**config.mk**
```make
export PLATFORM = asap7
export DESIGN_NAME = store_narrow_unit
export DESIGN_NICKNAME = d
export VERILOG_FILES = /design/src/rtl/store_pkg.sv /design/src/rtl/store_lane_formatter.sv /design/src/rtl/store_narrow_unit.sv
export SDC_FILE = /design/constraint.sdc
export NUM_CORES = 1
export LEC_CHECK = 0
export ABC_AREA = 1
export BUFFER_PORTS_ARGS = -buffer_cell BUFx2_ASAP7_75t_R
export CAP_MARGIN = 5
export CORE_MARGIN = 1.2
export CORE_UTILIZATION = 25
export CORNER = WC
export CTS_CLUSTER_DIAMETER = 20
export DETAILED_ROUTE_END_ITERATION = 8
export SYNTH_ARGS = -nofsm -noshare
export SYNTH_HDL_FRONTEND = slang
export SYNTH_SLANG_ARGS = --single-unit
```
**constraint.sdc**
```tcl
# times in ps, capacitances in fF
create_clock -name clk -period 410 [get_ports clk]
set_clock_uncertainty 20 [all_clocks]
set_input_delay 41 -clock clk [delete_from_list [all_inputs] [get_ports clk]]
set_output_delay 41 -clock clk [all_outputs]
set_load 2 [all_outputs]
```
**src/rtl/store_pkg.sv**
```systemverilog
// -----------------------------------------------------------------------------
// store_pkg
// Shared definitions for the store-path narrowing unit: RISC-V store funct3
// encodings, completion error codes and the store FSM state type.
// -----------------------------------------------------------------------------
package store_pkg;

  // Store width encodings (instruction funct3 field)
  localparam logic [2:0] F3_SB = 3'b000;
  localparam logic [2:0] F3_SH = 3'b001;
  localparam logic [2:0] F3_SW = 3'b010;

  // Completion status reported alongside done
  localparam logic [1:0] ERR_NONE     = 2'b00;
  localparam logic [1:0] ERR_MISALIGN = 2'b01;
  localparam logic [1:0] ERR_ILLEGAL  = 2'b10;
  localparam logic [1:0] ERR_TIMEOUT  = 2'b11;

  typedef enum logic {
    IDLE,
    WAIT_ACK
  } state_t;

endpackage

```
**src/rtl/store_lane_formatter.sv**
```systemverilog
// -----------------------------------------------------------------------------
// store_lane_formatter
// Purely combinational: places the store operand onto the byte lanes of a
// 32-bit data-memory word and produces matching byte strobes. Flags accesses
// that are misaligned for their width and funct3 values that are not stores.
//
// Ports
//   addr       in  2   low byte-address bits
//   data       in  32  rs2 value
//   funct3     in  3   store width encoding
//   wdata      out 32  lane-replicated write data
//   wstrb      out 4   byte write enables
//   misaligned out 1   address not naturally aligned for the width
//   illegal    out 1   funct3 is not SB/SH/SW
// -----------------------------------------------------------------------------
module store_lane_formatter
  import store_pkg::*;
(
  input  logic [1:0]  addr,
  input  logic [31:0] data,
  input  logic [2:0]  funct3,
  output logic [31:0] wdata,
  output logic [3:0]  wstrb,
  output logic        misaligned,
  output logic        illegal
);

  always_comb begin
    // NOTE: every output gets a default before the case so no path leaves one
    // unassigned, which would otherwise infer a latch.
    wdata      = '0;
    wstrb      = '0;
    misaligned = 1'b0;
    illegal    = 1'b0;

    case (funct3)
      F3_SB: begin
        // Replicating the byte lets memory pick whichever lane the strobe enables.
        wdata = {4{data[7:0]}};
        wstrb = 4'b0001 << addr;
      end
      F3_SH: begin
        wdata      = {2{data[15:0]}};
        wstrb      = addr[1] ? 4'b1100 : 4'b0011;
        misaligned = addr[0];
      end
      F3_SW: begin
        wdata      = data;
        wstrb      = 4'b1111;
        misaligned = |addr;
      end
      default: begin
        illegal = 1'b1;
      end
    endcase
  end

endmodule

```
**src/rtl/store_narrow_unit.sv**
```systemverilog
// -----------------------------------------------------------------------------
// store_narrow_unit
// Store path between the execute stage and the data-memory port. Accepts one
// store at a time, narrows it to byte lanes, rejects misaligned or illegal
// requests without touching memory, and holds a single write until it is
// acknowledged or the acknowledge timeout expires.
//
// Parameters
//   TIMEOUT_CYCLES  cycles to wait for mem_ack before aborting (1..255)
//
// Ports
//   clk, rst_n      clock, synchronous active-low reset
//   req_valid/ready request handshake (ready only while idle)
//   req_addr        byte address
//   req_data        rs2 value
//   req_funct3      store width (SB/SH/SW)
//   mem_we          write request, held until ack or timeout
//   mem_addr        word-aligned address
//   mem_wdata       lane-replicated data
//   mem_wstrb       byte enables
//   mem_ack         memory accepted the write
//   done            one-cycle completion pulse
//   err, err_code   completion status, valid with done
// -----------------------------------------------------------------------------
module store_narrow_unit
  import store_pkg::*;
#(
  parameter int unsigned TIMEOUT_CYCLES = 16
) (
  input  logic        clk,
  input  logic        rst_n,
  input  logic        req_valid,
  output logic        req_ready,
  input  logic [31:0] req_addr,
  input  logic [31:0] req_data,
  input  logic [2:0]  req_funct3,
  output logic        mem_we,
  output logic [31:0] mem_addr,
  output logic [31:0] mem_wdata,
  output logic [3:0]  mem_wstrb,
  input  logic        mem_ack,
  output logic        done,
  output logic        err,
  output logic [1:0]  err_code
);

  // The counter holds the number of ack-less WAIT_ACK cycles already seen, so
  // the cycle that would make it reach TIMEOUT_CYCLES is the one where it
  // equals TIMEOUT_CYCLES-1.
  localparam logic [7:0] LAST_WAIT = 8'(TIMEOUT_CYCLES - 1);

  state_t      state;
  logic [7:0]  wait_cnt;

  logic [31:0] fmt_wdata;
  logic [3:0]  fmt_wstrb;
  logic        fmt_misaligned;
  logic        fmt_illegal;

  store_lane_formatter u_fmt (
    .addr       (req_addr[1:0]),
    .data       (req_data),
    .funct3     (req_funct3),
    .wdata      (fmt_wdata),
    .wstrb      (fmt_wstrb),
    .misaligned (fmt_misaligned),
    .illegal    (fmt_illegal)
  );

  assign req_ready = (state == IDLE);

  // NOTE: state and outputs use non-blocking assignments so every register
  // samples pre-edge values regardless of statement order.
  always_ff @(posedge clk) begin
    if (!rst_n) begin
      // NOTE: the write datapath registers are reset too, since they are
      // visible on the memory port and must read zero after reset.
      state     <= IDLE;
      wait_cnt  <= '0;
      mem_we    <= 1'b0;
      mem_addr  <= '0;
      mem_wdata <= '0;
      mem_wstrb <= '0;
      done      <= 1'b0;
      err       <= 1'b0;
      err_code  <= ERR_NONE;
    end else begin
      // Completion outputs are pulses; they only stay high when re-asserted.
      done     <= 1'b0;
      err      <= 1'b0;
      err_code <= ERR_NONE;

      case (state)
        IDLE: begin
          if (req_valid) begin
            if (fmt_illegal) begin
              done     <= 1'b1;
              err      <= 1'b1;
              err_code <= ERR_ILLEGAL;
            end else if (fmt_misaligned) begin
              done     <= 1'b1;
              err      <= 1'b1;
              err_code <= ERR_MISALIGN;
            end else begin
              mem_addr  <= {req_addr[31:2], 2'b00};
              mem_wdata <= fmt_wdata;
              mem_wstrb <= fmt_wstrb;
              mem_we    <= 1'b1;
              wait_cnt  <= '0;
              state     <= WAIT_ACK;
            end
          end
        end

        WAIT_ACK: begin
          // Ack is tested first so it wins over a timeout in the same cycle.
          if (mem_ack) begin
            mem_we <= 1'b0;
            done   <= 1'b1;
            state  <= IDLE;
          end else if (wait_cnt == LAST_WAIT) begin
            mem_we   <= 1'b0;
            done     <= 1'b1;
            err      <= 1'b1;
            err_code <= ERR_TIMEOUT;
            state    <= IDLE;
          end else begin
            wait_cnt <= wait_cnt + 8'd1;
          end
        end

        default: state <= IDLE;
      endcase
    end
  end

endmodule

```
==> Yosys cells after proc, flatten, opt, wreduce, memory -nomap -nowiden <==
Cells that the tools add are included.
{ "classes": {"add_sub_neg": 1, "eq_ne": 9, "n_shift": 1, "n_mux": 36, "bitwise": 2, "reduce_logical": 6} }
{ "ops": {"columns": ["operator", "count"], "rows": [
  ["$pmux W32 S3", 1],
  ["$mux W8", 5],
  ["$mux W1", 17],
  ["$pmux W8 S2", 1],
  ["$pmux W4 S3", 1],
  ["$ne A2 B2 Y1 const B", 5],
  ["$pmux W1 S2", 5],
  ["$add A8 B1 Y8 const B", 1],
  ["$eq A8 B4 Y1 const B", 1],
  ["$mux W2", 4],
  ["$reduce_and A4 Y1", 2],
  ["$reduce_and A5 Y1", 1],
  ["$mux W4", 1],
  ["$pmux W2 S2", 1],
  ["$shl A1 B2 Y4 const A", 1],
  ["$eq A3 B1 Y1 const B", 1],
  ["$eq A3 B2 Y1 const B", 1],
  ["$logic_not A3 Y1", 1],
  ["$ne A3 B2 Y1 const B", 1],
  ["$reduce_or A3 Y1", 1],
  ["$not A1 Y1", 2],
  ["$reduce_or A2 Y1", 1]
]} }
{ "word_totals": {"ff_bits": 80, "input_bits": 71, "out_inout_bits": 74, "elab_cells": 64} }

==> Logic depth before layout (Yosys ltp) <==
Gate-level depths: netlist of run 1.
{ "depth": {"depth_word": 6, "depth_mapped": 8, "ltp_nobuf": 8} }

==> By module <==
Synthesis of run 1 repeated with hierarchy kept, for this count alone.
{ "hier_totals": {"cells_unflattened": 493, "hier_area_um2": 61.134} }
{ "modules_own_cells": {"columns": ["mod", "n_inst", "cells_per_inst", "area_per_inst_um2", "seq_area_each_um2"], "rows": [
  ["store_narrow_unit", 1, 395, 49.907, 23.328],
  ["store_lane_formatter", 1, 98, 11.227, 0.000]
]} }

==> Least setup slack after synthesis of run 1 <==
Ideal clock, no wire load.
{ "synth_path": {"path_kind": "reg2reg", "start": "reg state", "end": "reg mem_addr[27]", "setup_time_ps": 30.0, "arrival_time_ps": 347.4, "required_time_ps": 360.0, "setup_slack_ps": 12.6, "path_stages_with_launch": 8, "path_buffers": 1, "synth_period_minus_slack_ps": 397.4, "path_cell_list": "DFFHQNx1 AND2x2 NAND2x1 INVx1 NAND3x2 BUFx2 OAI21x1 AOI21x1"} }
{ "synth_via": {"elab_chain_len": 2} }
{ "synth_lines": {"columns": ["element", "line_no", "rtl"], "rows": [
  ["start, declared", "store_narrow_unit.sv:52", "state_t state;"],
  ["start signal, assigned", "store_narrow_unit.sv:78", "state <= IDLE;"],
  ["start signal, assigned", "store_narrow_unit.sv:110", "state <= WAIT_ACK;"],
  ["start signal, assigned", "store_narrow_unit.sv:120", "state <= IDLE;"],
  ["$not A1 Y1 (no line)", null, null],
  ["$reduce_and A4 Y1 (no line)", null, null],
  ["end signal, assigned", "store_narrow_unit.sv:105", "mem_addr <= {req_addr[31:2], 2'b00};"],
  ["end, declared", "store_narrow_unit.sv:38", "output logic [31:0] mem_addr,"]
]} }
No other way between the ends.
A chain may end at the register's enable or synchronous reset.

==> Worst setup path in the final report of run 1 <==
{ "layout_path": {"start": "reg state", "end": "reg mem_addr[18]"} }
Same word-level chain as after synthesis.

==> impl_metrics.py, run 1 <==
metrics = {
    "outcome": {
        "status": "completed",
    },
    "timing": {
        "worst_pin_slew_ps": 193,
        "final_max_slew_viol_count": 0,
        "fmax_mhz": 2550,
        "timing.final.crit_share_pct": 95.7,
        "slew_headroom_pct": 39.8,
        "finalSetupTns_ps": 0,
        "period_minus_slack_ps": 392,
        "rsz0062_at_grt": "no",
        "finalHoldViolCount": 0,
        "finalSetupViolCount": 0,
    },
    "routing": {
        "vias_per_cell": 5.75,
        "routedWlPerCell_um": 1.75,
        "drtIter0Drc": 76,
        "antenna_left": 0,
        "vias": 5086,
        "dr.pass1.iters": 3,
        "drcViolationCount": 0,
        "wl_um": 1550,
    },
    "final_layout": {
        "regArea_um2": 23.3,
        "multi_input_area_um2": 30.2,
        "syn_to_final_growth_pct": 40.2,
        "fill_cells": 1180,
        "finalNetCount": 836,
        "diodes": 0,
        "drive_gt1_share_pct": 39.9,
        "layout_common_cells": "BUFx2, INVx1, DFFHQNx1, AOI21x1, NOR2x1",
        "final_common_cell": "BUFx2",
    },
    "synthesis": {
        "yosysWarnings": 1,
        "yosysSeqAreaShare_pct": 38.6,
        "synth-seq-cells": 80,
        "yosysTopAreaCell": "DFFHQNx1",
        "synth_top_area_share_pct": 38.6,
        "syn_inst": 508,
        "synth.area.top_cells": "DFFHQNx1, AOI21x1, OAI21x1",
        "synthDistinctLibCells": 23,
        "synth.avg_cell_area_um2": 0.119,
        "syn_area_um2": 60.4,
    },
    "floorplan": {
        "dieWidth_um": 17.9,
        "start_util_pct": 25.3,
        "die_h_um": 17.9,
        "dieArea_um2": 322,
        "boundaryPins": 145,
        "row_count": 57,
        "coreArea_um2": 239,
    },
    "critical_path": {
        "end_kind": "flip-flop",
        "path_buf_inv": 2,
        "slowest_delay_ps": 85,
        "cp_data_arrival_time_ps": 446,
        "worstSetupPathType": "flip-flop to flip-flop",
        "critPathSlowestCell": "DFFHQNx1",
        "crit_fanout": 30,
        "cp_top_family": "simple AND/OR/NAND/NOR gates",
        "cp.required_ps": 464,
        "path_cells": "AND2x2 > NAND2x1 > INVx2 > NAND3x2 > BUFx12f > OAI21x1 > AOI21x1",
        "startpoint_type": "flip-flop",
    },
    "global_routing": {
        "grt_pass1_wl_um": 2440,
        "track_usage_pct": 5.89,
        "overflow": 0,
        "grt_pass1_vias": 4941,
        "grt_max_degree": 37,
    },
    "clocking": {
        "cts_buffer_depth": 2,
        "clkTransAtPathRegs_ps": 43,
        "clkLatencyLatePin_ps": 95,
        "htreeDepth": 3,
        "cts.sinks": 80,
        "cts_buffers": 9,
        "cts_tree": "done",
        "cts-root-buf": "BUFx4",
    },
    "placement": {
        "hpwl_um": 1140,
        "port_buffers": 142,
        "gp_congestion": 0.518,
    },
    "power_and_ir_drop": {
        "p_leak_nw": 1060,
        "p_per_area_nw_per_um2": 5480,
        "vdd_ir_drop_max_mv": 1.74,
        "finalPower_uw": 465,
    },
    "hold_path": {
        "hp-class": "input port to flip-flop",
    },
    "flow_run": {
        "maxCapViolCount": 0,
    },
}
==> flip-flops by register name (all words and copies together), names as in the netlist <==
name       count
mem_we         1
mem_addr      30
err            1
err_code       2
wait_cnt       8
mem_wstrb      4
mem_wdata     32
state          1
done           1
==> final cells by class <==
class | count | share of cell area (%)
clock buffers | 13 | 2.60
multi-input cells | 293 | 35.6
well taps | 114 | 3.92
tie cells | 2 | 0.103
repair buffers | 275 | 24.5
clock inverters | 3 | 0.327
flip-flops and latches | 80 | 27.5
inverters | 104 | 5.40
==> worst min-delay path: stages <==
cell	delay [ps]
BUFx2	23
BUFx2	26
BUFx2	27
OAI21x1	17
AOI21x1	13
==> repair_timing <==
item,CTS,global route
gates cloned,0,1
endpoints found under the setup margin,12,48
endpoints found under the hold margin,65,2
pin swaps,0,1
hold buffers,101,2
resized for setup,4,5
setup buffers,0,2
==> report_power, final <==
group	total, mW	internal (mW)	switching, mW
Sequential	0.204	0.196	0.00710
Combinational	0.103	0.0482	0.0542
Clock	0.158	0.0884	0.0694
==> synth_stat cells, drive strengths merged <==
| library cell | number |
|---|---|
| NAND3 | 5 |
| NAND2 | 23 |
| AOI211 | 2 |
| AO32 | 8 |
| INV | 104 |
| TIELO | 1 |
| NOR3 | 1 |
| OR3 | 15 |
| OAI21 | 43 |
| BUF | 31 |
| DFFHQN | 80 |
| AND4 | 1 |
| AOI21 | 69 |
| AO21 | 35 |
| AND2 | 5 |
| NOR2 | 59 |
| OA21 | 5 |
| AND3 | 21 |
==> metal layers <==
layer / routed length [um] / track usage, % / vias up
M1: - / - / 2128
M2: 649 / 13.5 / 2575
M3: 674 / 10.7 / 304
M4: 169 / 3.02 / 79
M5: 57 / 1.75 / 0
M6: 0 / 0 / 0
M7: 0 / 0 / -
==> per-stage QoR <==
stage | hold WS [ps] | utilization [%] | cells | instance area (um^2) | setup slack, ps
2_1_floorplan | 27.8 | - | 509 | 60.5 | 12.6
3_3_place_gp | 58.2 | 31.1 | 762 | 74.1 | 3.31
3_5_place_dp | 58.1 | 31.1 | 762 | 74.1 | 2.24
4_1_cts | 0.0413 | 35.2 | 879 | 84.1 | 2.15
5_1_grt | 0.639 | 35.5 | 884 | 84.8 | 2.76
6_report | 4.61 | 35.5 | 884 | 84.8 | 17.6
==> final timing paths <==
kind | slack, ps | from | depth (start not counted) | endpoint
worst max-delay path | 18 | state | 7 | mem_addr[18]
worst max register to register | 18 | state | 7 | mem_addr[18]
worst min-delay path | 5 | req_addr[31] | 5 | mem_addr[31]
worst min register to register | 58 | mem_wdata[23] | 1 | mem_wdata[23]
==> logic make-up after synthesis <==
| family | Yosys count | share of synthesized area [%] |
|---|---|---|
| compound gates | 162 | 29.6 |
| flops | 80 | 38.6 |
| other cells | 1 | 0.0724 |
| simple gates | 130 | 20.1 |
| buf+inv | 135 | 11.6 |
Power figures use the tool's default switching activity.
==> run 2, diff against run 1 <==
- CORE_UTILIZATION: 25 -> 53
- PLACE_DENSITY: unset -> 0.82
- SYNTH_HIERARCHICAL: unset -> 1
- SYNTH_MINIMUM_KEEP_SIZE: unset -> 0
==> impl_metrics.py, run 2 <==
metrics = {
    "final_layout": {
        "fin_area_um2": 82.8,
        "syn_to_final_growth_pct": 35.5,
        "utilization_pct": 73.6,
        "largest_reg_flops": 32,
        "layout_common_cells": "BUFx2, OA21x2, INVx1, DFFHQNx1, NAND3x1",
        "regMostFlops": "mem_wdata",
        "fin_cells": 818,
        "final_common_cell": "BUFx2",
        "drive_gt1_share_pct": 59.9,
        "layout_top_registers": "mem_wdata (32), mem_addr (30), wait_cnt (8)",
        "finalNetCount": 806,
        "diodes": 0,
    },
    "global_routing": {
        "grt_pass1_wl_um": 2320,
        "track_usage_pct": 10.2,
        "grt_max_degree": 50,
        "grt_pass1_vias": 4961,
        "overflow": 0,
    },
    "power_and_ir_drop": {
        "p_per_area_nw_per_um2": 5480,
        "netSwitchingFraction_pct": 26.3,
        "p_comb_share_pct": 24.0,
        "p_leak_nw": 1120,
        "clockPowerShare_pct": 32.0,
        "p_switching_uw": 119,
        "share_seq_of_total_power_pct": 44.1,
        "vdd_ir_drop_max_mv": 3.19,
        "finalPower_uw": 454,
        "intPower_uw": 333,
    },
    "placement": {
        "pre_cts_slack_ps": -7.93,
        "dp_cells": 712,
        "gp_congestion": 0.578,
        "port_buffers": 142,
        "place_area_um2": 74.0,
        "hpwl_um": 1060,
    },
    "timing": {
        "period_minus_slack_ps": 380,
        "final_max_slew_viol_count": 0,
        "slew_headroom_pct": 46.4,
        "finalSetupTns_ps": 0,
        "timing.final.crit_share_pct": 92.8,
        "worst_pin_slew_ps": 171,
        "fmax_mhz": 2630,
        "rsz0062_at_grt": "no",
        "worst_slack_ps": 29.6,
        "finalSetupViolCount": 0,
        "finalHoldViolCount": 0,
        "hold_ws_ps": 4.30,
    },
    "synthesis": {
        "ys.flop_type": "DFFHQNx1",
        "yosysTopAreaCell": "DFFHQNx1",
        "synth_most_common_cell": "OA21x2",
        "yosysSeqAreaShare_pct": 38.2,
        "synth-seq-cells": 80,
        "synthArstFlopShare_pct": 0,
        "yosysWarnings": 33,
        "synth_commonest_cells": "OA21x2, INVx1, DFFHQNx1, NAND3x1, AOI21x1",
        "syn_inst": 493,
        "synth.area.top_cells": "DFFHQNx1, OA21x2, NAND3x1",
        "syn_area_um2": 61.1,
        "synthDistinctLibCells": 26,
        "synth.avg_cell_area_um2": 0.124,
        "synth_top_area_share_pct": 38.2,
    },
    "routing": {
        "m4WireLength_um": 137,
        "vias_per_cell": 6.29,
        "dr_wl_m3_um": 717,
        "drtIter0Drc": 103,
        "dr.pass1.iters": 3,
        "m2_length_um": 535,
        "wl_um": 1480,
        "routedWlPerCell_um": 1.80,
        "antenna_left": 0,
        "vias": 5144,
        "drcViolationCount": 0,
    },
    "critical_path": {
        "critPathLaunch": "wait_cnt[1]",
        "reg2reg_from": "wait_cnt[1]",
        "end_kind": "flip-flop",
        "cp.required_ps": 474,
        "cp_data_arrival_time_ps": 445,
        "crit_fanout": 6,
        "startpoint_type": "flip-flop",
        "worstSetupPathType": "flip-flop to flip-flop",
    },
    "clocking": {
        "clkTransAtPathRegs_ps": 39,
        "cts-root-buf": "BUFx4",
        "cts_buffers": 9,
        "htreeDepth": 3,
        "postCtsSetupBuffers": 0,
        "clkLatencyLatePin_ps": 93,
        "cts_buffer_depth": 2,
        "cts.sinks": 80,
        "cts_tree": "done",
    },
    "floorplan": {
        "start_util_pct": 54.3,
        "die_h_um": 13.1,
        "boundaryPins": 145,
        "coreArea_um2": 113,
        "dieWidth_um": 13.1,
        "row_count": 39,
        "dieArea_um2": 173,
    },
    "flow_run": {
        "maxCapViolCount": 0,
    },
    "hold_path": {
        "hp-start": "req_data[26]",
        "hp-class": "input port to flip-flop",
    },
    "outcome": {
        "status": "completed",
    },
}
==> run 2: cell types whose count changed in the layout (fill, tap and decap cells not counted), moves of 21 or more <==
cell,change
AND3x1,-21
AO21x1,-21
AOI21x1,-45
NAND3x1,+28
NOR2x1,-44
OA21x2,+128
OAI21x1,-30
==> run 2: power groups by stage <==
stage	clock network (mW)	logic [mW]	registers, mW
floorplan	0	0.0668	0.207
global placement	0	0.0956	0.207
detailed placement	0	0.0967	0.207
CTS	0.146	0.108	0.200
global route	0.152	0.114	0.200
finish	0.145	0.109	0.200
==> run 2: worst paths after layout <==
path / end / slack, ps / cells past startpoint
max reg2reg: wait_cnt[7] / 30 / 7
min reg2reg: mem_we / 75 / 3
max: wait_cnt[7] / 30 / 7
min: mem_wdata[26] / 4 / 4
==> run 2: layer usage <==
layer	vias to the layer above	part of all wire (%)	track usage, %
M4	91	9.3	3.31
M7	-	0	0
M6	0	0	0
M1	2056	-	-
M2	2680	36	21.0
M3	317	49	20.8
M5	0	5.7	4.56
==> run 2: repair_timing <==
| action | 4_1_cts | 5_1_grt |
|---|---|---|
| resized for setup | 0 | 0 |
| endpoints found under the hold margin | 59 | 4 |
| hold buffers | 87 | 3 |
==> run 2: area by class of cell <==
class                           count  area [um^2]
Multi-Input combinational cell    280         30.7
Timing Repair Buffer              262         19.7
Clock inverter                      2        0.146
Tap cell                           78         2.27
Clock buffer                       14         2.14
Sequential cell                    80         23.3
Fill cell                         557         29.8
Tie cell                            2       0.0875
Inverter                          100         4.48
==> run 2: logic make-up after synthesis <==
family / count (synthesis) / share of synthesized area (%)
buf+inv: 132 / 11.9
simple gates: 93 / 18.0
flops: 80 / 38.2
other cells: 1 / 0.0715
compound gates: 186 / 31.6
xor+xnor: 1 / 0.262
==> run 2: critical path, cell delays in order (launching register included) <==
cell and delay (ps):
DFFHQNx1 110, NOR2x2 39, NAND2x1 60, NOR2x1 53, NAND2x1 29, NOR2x1 21
NAND2x1 21, AOI21x1 19
==> run 3, diff against run 2 <==
- GPL_TIMING_DRIVEN: unset -> 1
- SYNTH_HIERARCHICAL: 1 -> unset
- SYNTH_MINIMUM_KEEP_SIZE: 0 -> unset
==> impl_metrics.py, run 3 (same netlist as run 1, synthesis figures left out) <==
metrics = {
    "outcome": {
        "status": "completed",
    },
    "critical_path": {
        "slowest_delay_ps": 93,
        "cp.required_ps": 474,
        "startpoint_type": "flip-flop",
        "crit_fanout": 22,
        "cp_top_family": "simple AND/OR/NAND/NOR gates",
        "path_buf_inv": 3,
        "path_cells": "AND2x2 > NAND2x2 > INVx2 > NAND3x2 > BUFx6f > BUFx12f > OAI21x1 > AOI21x1",
        "end_kind": "flip-flop",
        "cp_data_arrival_time_ps": 468,
        "worstSetupPathType": "flip-flop to flip-flop",
        "critPathSlowestCell": "DFFHQNx1",
    },
    "timing": {
        "period_minus_slack_ps": 404,
        "slew_headroom_pct": 44.0,
        "worst_pin_slew_ps": 179,
        "timing.final.crit_share_pct": 98.6,
        "finalHoldViolCount": 0,
        "finalSetupViolCount": 0,
        "fmax_mhz": 2470,
        "final_max_slew_viol_count": 0,
        "worst_slack_ps": 5.73,
    },
    "routing": {
        "drtIter0Drc": 133,
        "wl_um": 1790,
        "antenna_left": 0,
        "drcViolationCount": 0,
        "routedWlPerCell_um": 1.97,
        "dr.pass1.iters": 4,
        "vias_per_cell": 6.34,
        "vias": 5737,
    },
    "floorplan": {
        "row_count": 38,
        "dieWidth_um": 13.1,
        "start_util_pct": 55.7,
        "dieArea_um2": 171,
        "die_h_um": 13.1,
        "boundaryPins": 145,
        "coreArea_um2": 109,
    },
    "global_routing": {
        "grt_pass1_vias": 5407,
        "track_usage_pct": 11.7,
        "grt_pass1_wl_um": 2550,
        "grt_max_degree": 41,
        "overflow": 0,
    },
    "power_and_ir_drop": {
        "finalPower_uw": 435,
        "p_leak_nw": 1110,
        "vdd_ir_drop_max_mv": 2.54,
        "p_per_area_nw_per_um2": 4950,
    },
    "clocking": {
        "cts.sinks": 80,
        "clkTransAtPathRegs_ps": 64,
        "cts-root-buf": "BUFx2",
        "cts_buffer_depth": 2,
        "htreeDepth": 3,
        "cts_buffers": 9,
        "clkLatencyLatePin_ps": 105,
        "cts_tree": "done",
    },
    "final_layout": {
        "final_common_cell": "BUFx2",
        "diodes": 0,
        "layout_common_cells": "BUFx2, INVx1, DFFHQNx1, AOI21x1, NOR2x1",
        "utilization_pct": 80.9,
        "fin_area_um2": 87.8,
        "largest_reg_flops": 32,
        "regMostFlops": "mem_wdata",
        "drive_gt1_share_pct": 44.3,
        "layout_top_registers": "mem_wdata (32), mem_addr (30), wait_cnt (8)",
        "finalNetCount": 895,
        "syn_to_final_growth_pct": 45.3,
        "fill_cells": 472,
    },
    "placement": {
        "pre_cts_slack_ps": 4.64,
        "port_buffers": 142,
        "gp_congestion": 0.583,
        "hpwl_um": 1050,
        "place_area_um2": 72.7,
    },
    "hold_path": {
        "hp-class": "input port to flip-flop",
    },
    "flow_run": {
        "maxCapViolCount": 0,
    },
}
[run 3: changes by cell type in the layout (fill, tap and decap cells not counted), moves of 8 or more]
cell / previous run / this run
AND3x1: 0 / 21
AND2x2: 19 / 5
OA21x2: 133 / 5
OAI21x1: 13 / 43
AOI21x1: 24 / 69
AO32x1: 0 / 8
AO21x1: 14 / 35
NAND3x1: 33 / 5
NOR2x1: 12 / 56
BUFx4: 9 / 1
OR3x1: 3 / 15
BUFx2: 250 / 325
[run 3: layout make-up]
class                   instances  area [um^2]  share of cell area, %
repair buffers                334         25.7                   29.3
well taps                      76         2.22                   2.52
inverters                     104         4.58                   5.21
clock buffers                  11         1.17                   1.33
tie cells                       2       0.0875                 0.0996
clock inverters                 5        0.452                  0.515
flip-flops and latches         80         23.3                   26.6
multi-input cells             293         30.3                   34.5
[run 3: layer usage]
metal | GRT usage (%) | vias up | wire [um]
M1 | - | 2246 | -
M2 | 23.2 | 2866 | 546
M3 | 24.1 | 511 | 876
M4 | 4.93 | 114 | 248
M5 | 4.71 | 0 | 114
M6 | 0 | 0 | 0
M7 | 0 | - | 0
[run 3: worst paths after layout]
path	startpoint	end	slack, ps	depth (start not counted)
hold / removal	req_data[12]	mem_wdata[12]	1	6
hold reg to reg	mem_wdata[22]	mem_wdata[22]	58	1
setup / recovery	state	mem_addr[6]	6	8
setup reg to reg	state	mem_addr[6]	6	8
[run 3: report_power, final]
group	internal (mW)	switching [mW]	leakage, nW	total, mW
Combinational	0.0559	0.0594	875	0.116
Sequential	0.197	0.00769	213	0.204
Clock	0.0443	0.0699	26.8	0.114
Total	0.297	0.137	1110	0.435
[run 3: repair_timing]
| item | CTS | global route |
|---|---|---|
| setup buffers | 0 | 21 |
| setup endpoints to repair | 23 | 44 |
| cloned | 1 | 1 |
| pin swaps | 1 | 1 |
| endpoints found under the hold margin | 64 | 5 |
| hold buffers | 143 | 3 |
| resized for setup | 1 | 15 |
[run 3: metrics by stage]
stage	std cells	hold slack (ps)	setup TNS [ps]
after floorplan	509	27.8	0
after global placement	720	57.5	0
after detailed placement	720	58.2	0
after CTS	880	0.227	0
after global routing	905	-0.0891	-76.6
final	905	1.15	0
[run 3: tightest hold or removal path, cell delays in order]
cell and delay (ps):
BUFx2 24, BUFx2 27, INVx1 17, NOR2x1 18, NOR2x1 16, AOI21x1 14
